==> src/rtl/sensor_log_mem.sv <==
// Multi-channel sensor sample logger: per-channel circular buffers of {timestamp, ADC} records,
// with newest-first MSB-first serial readout advanced by membitclk rising edges.
module sensor_log_mem #(
    parameter int CHANNELS = 3,
    parameter int ADC_W    = 8,
    parameter int TS_W     = 8,
    parameter int DEPTH    = 8,
    parameter int PTR_W    = $clog2(DEPTH),
    parameter int CNT_W    = $clog2(DEPTH + 1),
    parameter int CH_W     = (CHANNELS > 1) ? $clog2(CHANNELS) : 1
) (
    input  logic                      clk,
    input  logic                      reset,
    input  logic                      ADC_data_ready,
    input  logic [ADC_W-1:0]          ADC_data,
    input  logic [CHANNELS-1:0]       senscode,
    input  logic [TS_W-1:0]           sensor_time_stamp,
    input  logic                      log_clear,
    input  logic                      rd_start,
    input  logic [CH_W-1:0]           rd_channel,
    input  logic [CNT_W-1:0]          rd_count,
    input  logic                      membitclk,
    output logic                      membitsrc,
    output logic                      memdatadone,
    output logic                      rd_busy,
    output logic [CHANNELS*CNT_W-1:0] fill_level,
    output logic [CHANNELS-1:0]       overflow
);

    localparam int REC_W = TS_W + ADC_W;
    localparam int BC_W  = $clog2(REC_W);

    typedef enum logic [1:0] {IDLE, LOAD, SHIFT, DONE} state_e;

    state_e             state_q, state_d;
    logic [REC_W-1:0]   mem_q [CHANNELS][DEPTH];
    logic [PTR_W-1:0]   wr_ptr_q [CHANNELS];
    logic [CNT_W-1:0]   fill_q [CHANNELS];
    logic [CHANNELS-1:0] ovf_q;
    logic               mbc_q, mbc_prev_q;
    logic [CH_W-1:0]    ch_q, ch_d;
    logic [CNT_W-1:0]   n_q, n_d;
    logic [PTR_W-1:0]   idx_q, idx_d;
    logic [BC_W-1:0]    bitcnt_q, bitcnt_d;
    logic [REC_W-1:0]   shreg_q, shreg_d;
    logic               done_q, done_d;

    logic [CNT_W-1:0]   sel_fill, req_n;
    logic [PTR_W-1:0]   sel_wptr;
    logic [REC_W-1:0]   rec_rd;
    logic               advance;

    always_ff @(posedge clk or posedge reset) begin
        if (reset) begin
            for (int unsigned c = 0; c < CHANNELS; c++) begin
                wr_ptr_q[c] <= '0;
                fill_q[c]   <= '0;
            end
            ovf_q <= '0;
        end else if (log_clear) begin
            for (int unsigned c = 0; c < CHANNELS; c++) begin
                wr_ptr_q[c] <= '0;
                fill_q[c]   <= '0;
            end
            ovf_q <= '0;
        end else if (ADC_data_ready) begin
            for (int unsigned c = 0; c < CHANNELS; c++) begin
                if (senscode[c]) begin
                    wr_ptr_q[c] <= wr_ptr_q[c] + PTR_W'(1);
                    if (fill_q[c] != CNT_W'(DEPTH)) fill_q[c] <= fill_q[c] + CNT_W'(1);
                    else                             ovf_q[c]  <= 1'b1;
                end
            end
        end
    end

    // Record storage carries no reset; its contents are only meaningful below the fill count.
    always_ff @(posedge clk) begin
        if (ADC_data_ready && !log_clear) begin
            for (int unsigned c = 0; c < CHANNELS; c++) begin
                if (senscode[c]) mem_q[c][wr_ptr_q[c]] <= {sensor_time_stamp, ADC_data};
            end
        end
    end

    // Out-of-range rd_channel matches no channel, so it reads as an empty channel.
    always_comb begin
        sel_fill = '0;
        sel_wptr = '0;
        for (int unsigned c = 0; c < CHANNELS; c++) begin
            if (rd_channel == CH_W'(c)) begin
                sel_fill = fill_q[c];
                sel_wptr = wr_ptr_q[c];
            end
        end
    end

    always_comb begin
        rec_rd = '0;
        for (int unsigned c = 0; c < CHANNELS; c++) begin
            if (ch_q == CH_W'(c)) rec_rd = mem_q[c][idx_q];
        end
    end

    assign req_n   = (rd_count < sel_fill) ? rd_count : sel_fill;
    assign advance = mbc_q & ~mbc_prev_q;

    always_ff @(posedge clk or posedge reset) begin
        if (reset) begin
            state_q    <= IDLE;
            mbc_q      <= 1'b0;
            mbc_prev_q <= 1'b0;
            ch_q       <= '0;
            n_q        <= '0;
            idx_q      <= '0;
            bitcnt_q   <= '0;
            shreg_q    <= '0;
            done_q     <= 1'b0;
        end else begin
            state_q    <= state_d;
            mbc_q      <= membitclk;
            mbc_prev_q <= mbc_q;
            ch_q       <= ch_d;
            n_q        <= n_d;
            idx_q      <= idx_d;
            bitcnt_q   <= bitcnt_d;
            shreg_q    <= shreg_d;
            done_q     <= done_d;
        end
    end

    always_comb begin
        state_d  = state_q;
        ch_d     = ch_q;
        n_d      = n_q;
        idx_d    = idx_q;
        bitcnt_d = bitcnt_q;
        shreg_d  = shreg_q;
        done_d   = done_q;
        case (state_q)
            IDLE: begin
                if (rd_start && !log_clear) begin
                    ch_d    = rd_channel;
                    n_d     = req_n;
                    idx_d   = sel_wptr - PTR_W'(1);
                    shreg_d = '0;
                    if (req_n == '0) begin
                        state_d = DONE;
                        done_d  = 1'b1;
                    end else begin
                        state_d = LOAD;
                        done_d  = 1'b0;
                    end
                end
            end
            LOAD: begin
                shreg_d  = rec_rd;
                bitcnt_d = BC_W'(REC_W - 1);
                state_d  = SHIFT;
            end
            SHIFT: begin
                if (advance) begin
                    if (bitcnt_q != '0) begin
                        shreg_d  = shreg_q << 1;
                        bitcnt_d = bitcnt_q - BC_W'(1);
                    end else begin
                        n_d   = n_q - CNT_W'(1);
                        idx_d = idx_q - PTR_W'(1);
                        if (n_q == CNT_W'(1)) begin
                            state_d = DONE;
                            done_d  = 1'b1;
                            shreg_d = '0;
                        end else begin
                            state_d = LOAD;
                        end
                    end
                end
            end
            DONE: begin
                state_d = IDLE;
                done_d  = 1'b1;
            end
            default: state_d = IDLE;
        endcase
        // Clearing the log abandons an in-flight readout but still signals completion.
        if (log_clear && (state_q == LOAD || state_q == SHIFT)) begin
            state_d = IDLE;
            done_d  = 1'b1;
            shreg_d = '0;
        end
    end

    assign membitsrc   = shreg_q[REC_W-1];
    assign memdatadone = done_q;
    assign rd_busy     = (state_q == LOAD) || (state_q == SHIFT);
    assign overflow    = ovf_q;

    always_comb begin
        fill_level = '0;
        for (int unsigned c = 0; c < CHANNELS; c++) fill_level[c*CNT_W +: CNT_W] = fill_q[c];
    end

endmodule
==> config.mk <==
export PLATFORM = asap7
export DESIGN_NAME = sensor_log_mem
export DESIGN_NICKNAME = d
export VERILOG_FILES = /design/src/rtl/sensor_log_mem.sv
export SDC_FILE = /design/constraint.sdc
export NUM_CORES = 1
export LEC_CHECK = 0
export ABC_AREA = 0
export BUFFER_PORTS_ARGS = -buffer_cell BUFx2_ASAP7_75t_R
export CORE_MARGIN = 1
export CORE_UTILIZATION = 23
export CORNER = BC
export CTS_BUF_LIST = BUFx8_ASAP7_75t_R
export CTS_CLUSTER_SIZE = 10
export DETAILED_ROUTE_END_ITERATION = 7
export PLACE_DENSITY = 0.51
export SKIP_LAST_GASP = 1
export SYNTH_ARGS = -nofsm -noshare
export SYNTH_HDL_FRONTEND = slang
export SYNTH_SLANG_ARGS = --single-unit
export TNS_END_PERCENT = 10
==> constraint.sdc <==
# times in ps, capacitances in fF
create_clock -name clk -period 410 [get_ports clk]
set_clock_uncertainty 10 [all_clocks]
set_input_delay 41 -clock clk [delete_from_list [all_inputs] [get_ports clk]]
set_output_delay 41 -clock clk [all_outputs]
set_load 5 [all_outputs]
==> results_dict.tcl, run 1 <==
set metrics [dict create \
    finalHoldViolCount 0 \
    yosysSeqAreaShare 0.4301 \
    min_to "mem_q[0][271]" \
    core_area_um2 1338 \
    cp.arrival_ps 450 \
    final_nets 2512 \
    synth_ff_type "DFFHQNx1" \
    place.gp.congestion 0.5387 \
    yosysUniqueCellTypes 45 \
    die_area_um2 1505 \
    yosysMostFrequentCell "NAND2x1" \
    drv_slew 44 \
    worst-r2r-cell-count 6 \
    cap_violations 0 \
    ctsResizeCount 0 \
    p_leak_nw 207.1 \
    timing.final.ws_setup_ps 12.93 \
    instances_no_fill 2845 \
    rsz0062_at_grt "no" \
    critPathLaunchType "flop" \
    crit_chain "BUFx24 > OA211x2 > OR3x1 > AO33x2 > AO21x1 > AO222x2" \
    cp-end-kind "flop" \
    violations "slew limit" \
    gr-max-usage-layer "M2" \
    use_m4 0.01103 \
    syn2layout_area_growth_pct 6.446 \
    synthTopCellsByArea "DFFHQNx1 36%, NAND2x1 14%, OA21x2 11%" \
    die_h_um 38.80 \
    grt_pass1_vias 18310 \
    crit_slowest_cell "OA211x2" \
    status "complete, but fails checks" \
    peakVddDrop_mv 7.196 \
    yosysTopAreaCell "DFFHQNx1" \
    hold_path_class "in2reg" \
    drive_gt1_frac 0.3239 \
    cts_tree "done" \
    grtUsagem3 0.1151 \
    cts_buffers 52 \
    cts_sinks 442 \
    antenna_left 0 \
    finalCriticalPeriod_ps 397.1 \
    grt_util_all_layers 0.05632 \
    grt_overflow_total 0 \
    p_per_area_nw_per_um2 16760 \
    critPathKind "reg2reg" \
    synth_area_um2 311.5 \
    dp_hpwl_um 4294 \
    final-seq-area_um2 134.0 \
    via_per_inst 7.299 \
    finalSetupViolCount 0 \
    root_buffer "BUFx8" \
    max_freq_mhz 2518 \
    ys_warn_count 2 \
    r2r_start "idx_q[0]" \
    cts_setup_buffers 0 \
    drcViolationCount 0 \
    drt_iter0_drc 325 \
    detail_route.wirelength_um 7221 \
    avgSynthCellArea_um2 0.1280 \
    critical_path_buf_inv_count 1 \
    ys_ff_latch 442 \
    r2r-end "shreg_q[7]" \
    r2r_slack_ps 13 \
    critPathTopFamily "compound AO/OA/AOI/OAI gates" \
    critPathMaxFanout 106 \
    hold_slack_ps 8.591 \
    die_w_um 38.80 \
    grt_pass1_wl_um 10750 \
    rows 135 \
    multi_input_area_um2 151.7 \
    worstPathRequired_ps 463 \
    clock_latency_ps 69 \
    via_count 20770 \
    initial_utilization 0.2327 \
    use_m2 0.1376 \
    setup-tns-final_ps 0 \
    synth_top_cell_area_share 0.3595 \
    async_flop_share 0.1312 \
    dp.cells 2723 \
    cts_htree_levels 2 \
    min-delay-start "sensor_time_stamp[7]" \
    grt_max_degree 118 \
    io_buffers 48 \
    drt_pass1_iterations 4 \
    cts_buffer_depth 3 \
    antenna_cells 0 \
    pin_count 49 \
    synth_common_cells "485 x NAND2x1, 384 x DFFHQNx1, 323 x OA21x2" \
    finalCritPeriodShare 0.9685 \
    ctsHoldBuffers 42 \
    maxSlewHeadroom -0.1436 \
    cp_slowest_stage_delay_ps 73 \
    num-fill-cells 5721 \
    worst_pin_slew_ps 366.0 \
    path_clk_slew_ps 11 \
    synth_cells 2433 \
    routedWlPerCell_um 2.538 \
    place_ws_ps 110.8 \
    hold_path_depth 2 \
]
## metrics by stage
| stage | utilization | instance area, µm² | total power [mW] |
|---|---|---|---|
| 6_report | 0.2477 | 331.5 | 5.558 |
| 5_1_grt | 0.2477 | 331.5 | 5.730 |
| 4_1_cts | 0.2477 | 331.5 | 5.566 |
| 3_5_place_dp | 0.2373 | 317.6 | 4.369 |
| 3_3_place_gp | 0.2373 | 317.6 | 4.369 |
| 2_1_floorplan | - | 314.0 | 4.121 |
## power breakdown
part	internal [mW]	switching [mW]	leakage (nW)
sequential	1.95	0.189	58.1
combinational	1.15	1.05	140
clock	0.619	0.588	8.96
## area by class of cell
class,count,area share
tap,338,0.02973
multi-input combinational,1549,0.4575
tie,58,0.007652
clock inverter,25,0.003782
timing repair buffer,135,0.03571
sequential,442,0.4041
clock buffer,55,0.02902
inverter,243,0.03250
## per-layer routing
metal	vias up	routed length, µm
M1	8124	-
M2	11850	3214
M3	682	3515
M4	116	355
M5	0	136
M6	0	0
M7	-	0
## cell usage in the layout, fill, tap and decap left out, types with 90 or more instances in the layout
master	instances
AO21x1	151
INVx1	258
OA21x2	323
NOR2x1	106
DFFHQNx1	384
OR3x1	117
BUFx2	90
OA211x2	183
NAND2x1	485
## state kept, by name, summed over array words and instances (netlist names), 3 cells and up
name and cells:
bitcnt_q 4, fill_level 12, idx_q 3, mem_q 384, n_q 4, overflow 3, shreg_q 16, wr_ptr_q 9
## how the worst max path moves through the flow
stage               start  depth (start not counted)  slack (ps)     endpoint
4_1_cts        state_q[1]                          4         102      rd_busy
6_report         idx_q[0]                          6          13   shreg_q[7]
5_1_grt          idx_q[1]                          7          85  shreg_q[15]
3_3_place_gp     idx_q[1]                          7         105  shreg_q[15]
3_5_place_dp     idx_q[1]                          7         111  shreg_q[15]
2_1_floorplan    idx_q[1]                          7         175  shreg_q[10]
## kinds of logic (layout without fill, tap and decap cells)
kind of cell / count (synthesis) / after routing / synth area share
compound gates: 740 / 740 / 0.2556
xor+xnor: 13 / 13 / 0.006694
fa+ha+maj: 1 / 1 / 0.0004213
buf+inv: 441 / 458 / 0.08272
flops: 442 / 442 / 0.4301
other cells: 1 / 58 / 0.0001404
simple gates: 795 / 795 / 0.2243
No activity file was read; power rests on OpenSTA's default activity.
==> run 2: changes to the inputs <==
--- a/config.mk
+++ b/config.mk
@@ -13,7 +13,7 @@
 export CTS_BUF_LIST = BUFx8_ASAP7_75t_R
 export CTS_CLUSTER_SIZE = 10
 export DETAILED_ROUTE_END_ITERATION = 7
-export PLACE_DENSITY = 0.51
+export PLACE_DENSITY = 0.52
 export SKIP_LAST_GASP = 1
 export SYNTH_ARGS = -nofsm -noshare
 export SYNTH_HDL_FRONTEND = slang
==> constraint.sdc (replaced) <==
# times in ps, capacitances in fF
create_clock -name clk -period 360 [get_ports clk]
set_clock_uncertainty 10 [all_clocks]
set_input_delay 54 -clock clk [delete_from_list [all_inputs] [get_ports clk]]
set_output_delay 54 -clock clk [all_outputs]
set_load 5 [all_outputs]
==> results_dict.tcl, run 2 (synthesized netlist as in run 1, its figures left out) <==
set metrics [dict create \
    detail_route.wirelength_um 7099 \
    cts_tree "done" \
    hold_slack_ps 9.036 \
    grtUsagem3 0.1099 \
    r2r_start "idx_q[1]" \
    drive_gt1_frac 0.3208 \
    use_m4 0.01083 \
    finalCritPeriodShare 0.8509 \
    cts_buffers 53 \
    grt_pass1_vias 18330 \
    critPathKind "reg2reg" \
    antenna_cells 0 \
    cap_violations 0 \
    dp_hpwl_um 4241 \
    via_count 21010 \
    peakVddDrop_mv 5.291 \
    cp-end-kind "flop" \
    clock_latency_ps 70 \
    num-fill-cells 5844 \
    use_m2 0.1368 \
    drt_iter0_drc 330 \
    drt_pass1_iterations 4 \
    cts_htree_levels 2 \
    grt_pass1_wl_um 10540 \
    die_area_um2 1505 \
    drcViolationCount 0 \
    drv_slew 0 \
    place.gp.congestion 0.5358 \
    largest_register_ffs 384 \
    gr-max-usage-layer "M2" \
    endpoint "shreg_q[9]" \
    core_area_um2 1338 \
    cp.arrival_ps 359 \
    critPathLaunchType "flop" \
    worstPathRequired_ps 413 \
    dp.cells 2738 \
    p_leak_nw 208.8 \
    pin_count 49 \
    r2r_slack_ps 54 \
    grt_max_degree 117 \
    via_per_inst 7.388 \
    maxSlewHeadroom 0.4558 \
    io_buffers 48 \
    status "finished clean" \
    path_clk_slew_ps 13 \
    hold_path_class "in2reg" \
    layout_common_cells "485 x NAND2x1, 384 x DFFHQNx1, 323 x OA21x2" \
    p_total_mw 6.386 \
    final_common_cell "NAND2x1" \
    worst_pin_slew_ps 174.1 \
    rows 135 \
    finalHoldViolCount 0 \
    max_freq_mhz 3265 \
    crit_start "idx_q[1]" \
    r2r-end "shreg_q[9]" \
    cts_setup_buffers 0 \
    syn2layout_area_growth_pct 6.605 \
    finalCriticalPeriod_ps 306.3 \
    worst-r2r-cell-count 6 \
    rsz0062_at_grt "no" \
    finalSetupViolCount 0 \
    die_h_um 38.80 \
    postLayoutCoreUtil 0.2481 \
    cts_buffer_depth 3 \
    root_buffer "BUFx8" \
    setup-tns-final_ps 0 \
    grt_util_all_layers 0.05500 \
    antenna_left 0 \
    die_w_um 38.80 \
    critPathMaxFanout 116 \
    instances_no_fill 2844 \
    cts_sinks 442 \
    final_nets 2502 \
    initial_utilization 0.2327 \
    p_per_area_nw_per_um2 19230 \
    grt_overflow_total 0 \
    routedWlPerCell_um 2.496 \
]
-- run 2: cell count changes in the layout (fill, tap and decap cells not counted) --
cell / before / now
BUFx24: 2 / 0
BUFx2: 90 / 64
INVx3: 3 / 2
INVx2: 5 / 6
BUFx8: 55 / 58
INVx6: 0 / 1
INVx1: 258 / 265
BUFx3: 32 / 33
BUFx6f: 11 / 27
INVx4: 1 / 0
-- run 2: critical path: stages, from the launching register on --
cell         delay, ps
DFFASRHQNx1         48
BUFx6f              36
OA211x2             66
OR3x1               21
AO33x2              30
AO21x1              19
AO222x2             29
-- run 2: area by class of cell --
cell class | count | area [µm²] | share of cell area
Clock buffer | 58 | 10.15 | 0.03056
Clock inverter | 32 | 1.575 | 0.004742
Inverter | 243 | 10.77 | 0.03245
Timing Repair Buffer | 124 | 11.49 | 0.03460
Multi-Input combinational cell | 1549 | 151.7 | 0.4569
Tie cell | 58 | 2.537 | 0.007641
Tap cell | 338 | 9.856 | 0.02968
Sequential cell | 442 | 134.0 | 0.4035
-- run 2: report_power, final --
part           internal, mW  switching [mW]
logic                  1.30            1.22
registers              2.22           0.208
clock network         0.747           0.689
total                  4.27            2.11
-- run 2: how the worst min path moves through the flow --
| stage | start | end | slack, ps | cells past startpoint |
|---|---|---|---|---|
| after global placement | bitcnt_q[3] | bitcnt_q[3] | 29 | 1 |
| after CTS | rd_count[1] | n_q[1] | 0.7 | 3 |
| after detailed placement | bitcnt_q[3] | bitcnt_q[3] | 29 | 1 |
| after floorplan | mbc_q | mbc_prev_q | 26 | 1 |
| after global routing | rd_count[1] | n_q[1] | 3 | 3 |
| final | rd_count[1] | n_q[1] | 9 | 3 |
-- run 2: per-layer routing --
metal / part of all wire / routed length (µm) / vias up
M1: - / - / 8113
M2: 0.45 / 3186 / 12040
M3: 0.48 / 3390 / 725
M4: 0.053 / 378 / 134
M5: 0.020 / 143 / 2
M6: 0 / 0 / 0
M7: 0 / 0 / -
-- run 2: repair_timing --
item,in CTS,in global routing
hold endpoints to repair,11,0
resized for setup,0,0
hold buffers,16,0
-- run 2: metrics by stage --
stage / area [µm²] / setup WS, ps
CTS: 332.0 / 56.59
floorplan: 314.0 / 112.6
global placement: 319.1 / 74.77
detailed placement: 319.1 / 71.12
global route: 332.0 / 52.10
finish: 332.0 / 53.69
==> run 3: changes to the inputs <==
--- a/config.mk
+++ b/config.mk
@@ -13,7 +13,7 @@
 export CTS_BUF_LIST = BUFx8_ASAP7_75t_R
 export CTS_CLUSTER_SIZE = 10
 export DETAILED_ROUTE_END_ITERATION = 7
-export PLACE_DENSITY = 0.52
+export PLACE_DENSITY_LB_ADDON = 0.15
 export SKIP_LAST_GASP = 1
 export SYNTH_ARGS = -nofsm -noshare
 export SYNTH_HDL_FRONTEND = slang
==> results_dict.tcl, run 3 (synthesized netlist as in run 1, its figures left out) <==
set metrics [dict create \
    status "finished clean" \
    routedWlPerCell_um 2.864 \
    finalHoldViolCount 0 \
    cp_slowest_stage_delay_ps 50 \
    final-seq-area_um2 134.0 \
    p_int_mw 4.407 \
    switchingPower_mw 2.171 \
    cts_buffers 56 \
    place.gp.congestion 0.5357 \
    drt_pass1_iterations 4 \
    pwr-share-clk 0.241 \
    critPathMaxFanout 60 \
    dp_hpwl_um 5056 \
    pwr-share-comb 0.389 \
    crit_chain "BUFx6f > BUFx6f > NAND2x1 > OA211x2 > OR3x1 > OA21x2 > AO21x1 > AO222x2" \
    crit_slowest_cell "DFFASRHQNx1" \
    seq_power_share 0.371 \
    worstPathRequired_ps 403 \
    cts_buffer_depth 3 \
    cp-end-kind "flop" \
    layout_common_cells "485 x NAND2x1, 384 x DFFHQNx1, 323 x OA21x2" \
    cp_common_cell "BUFx6f" \
    final_common_cell "NAND2x1" \
    place_ws_ps 66.67 \
    pin_count 49 \
    core_area_um2 1338 \
    rsz0062_at_grt "no" \
    syn2layout_area_growth_pct 7.158 \
    maxSlewHeadroom 0.4304 \
    cap_violations 0 \
    die_area_um2 1505 \
    io_buffers 48 \
    grt_max_degree 61 \
    die_h_um 38.80 \
    detail_route.wirelength_um 8186 \
    m3_wirelength_um 3844 \
    postLayoutCoreUtil 0.2494 \
    root_buffer "BUFx8" \
    grt_pass1_vias 18930 \
    drcViolationCount 0 \
    timing.final.ws_setup_ps 35.56 \
    cts_setup_buffers 0 \
    swShare 0.3300 \
    max_freq_mhz 3082 \
    drt_iter0_drc 396 \
    grt_util_all_layers 0.06346 \
    cts_htree_levels 2 \
    wl_m2_um 3760 \
    via_count 21280 \
    rows 135 \
    cp.arrival_ps 367 \
    largest_register_ffs 384 \
    drive_gt1_frac 0.3258 \
    finalCriticalPeriod_ps 324.4 \
    m4_length_um 396 \
    critPathKind "reg2reg" \
    cts_tree "done" \
    p_total_mw 6.579 \
    finalCritPeriodShare 0.9012 \
    top_layer "M6" \
    antenna_cells 0 \
    antenna_left 0 \
    cts_sinks 442 \
    initial_utilization 0.2327 \
    path_clk_slew_ps 11 \
    grt_overflow_total 0 \
    clock_latency_ps 71 \
    hold_path_class "in2async" \
    p_leak_nw 209.7 \
    peakVddDrop_mv 4.765 \
    final_nets 2513 \
    critPathLaunchType "flop" \
    drv_slew 0 \
    via_per_inst 7.447 \
    num-fill-cells 5792 \
    multi_input_area_um2 151.7 \
    worst_pin_slew_ps 182.3 \
    die_w_um 38.80 \
    p_per_area_nw_per_um2 19710 \
    finalSetupViolCount 0 \
    grt_pass1_wl_um 11820 \
    setup-tns-final_ps 0 \
]
## run 3: area by class of cell
type,count,area share
multi-input combinational,1549,0.4545
timing repair buffer,132,0.03477
tie,58,0.007601
tap,338,0.02953
clock inverter,27,0.003757
sequential,442,0.4014
clock buffer,69,0.03617
inverter,243,0.03228
## run 3: power by group through the flow
stage / Clock, mW / Combinational, mW / Sequential (mW)
6_report: 1.58 / 2.56 / 2.44
5_1_grt: 1.68 / 2.68 / 2.45
4_1_cts: 1.62 / 2.58 / 2.44
3_5_place_dp: 0 / 2.57 / 2.49
3_3_place_gp: 0 / 2.57 / 2.49
2_1_floorplan: 0 / 2.23 / 2.46
## run 3: worst paths after layout
| kind | from | to | slack, ps | depth (start not counted) |
|---|---|---|---|---|
| max | idx_q[0] | shreg_q[5] | 36 | 8 |
| min | reset | overflow[0] | 7 | 3 |
| max reg2reg | idx_q[0] | shreg_q[5] | 36 | 8 |
| min reg2reg | mbc_q | mbc_prev_q | 26 | 1 |
| max in group asynchronous | reset | fill_level[0] | 245 | 4 |
| min in group clk | rd_channel[1] | ch_q[1] | 8 | 2 |
## run 3: metrics by stage
stage / cells / cell area (µm²) / hold slack (ps)
2_1_floorplan: 2490 / 314.0 / 25.96
3_3_place_gp: 2746 / 319.3 / 28.77
3_5_place_dp: 2746 / 319.3 / 28.38
4_1_cts: 2858 / 333.8 / 0.4000
5_1_grt: 2858 / 333.8 / 1.664
6_report: 2858 / 333.8 / 6.791
## run 3: worst max-delay path, delay by kind of cell, from the launching register on
family	cells	cell delay (ps)
AO/OA/AOI/OAI	4	77
buffers and inverters	2	53
flip-flops	1	50
AND/OR/NAND/NOR	2	46
## run 3: timing repair
action,in CTS,in global routing
gates resized for setup,0,0
hold endpoints to repair,26,0
hold buffers,16,0
## run 3: per-layer routing
metal / GRT usage / vias to the layer above
M1: - / 8138
M2: 0.1606 / 12250
M3: 0.1248 / 766
M4: 0.01158 / 122
M5: 0.01153 / 3
M6: 0 / 0
M7: 0 / -
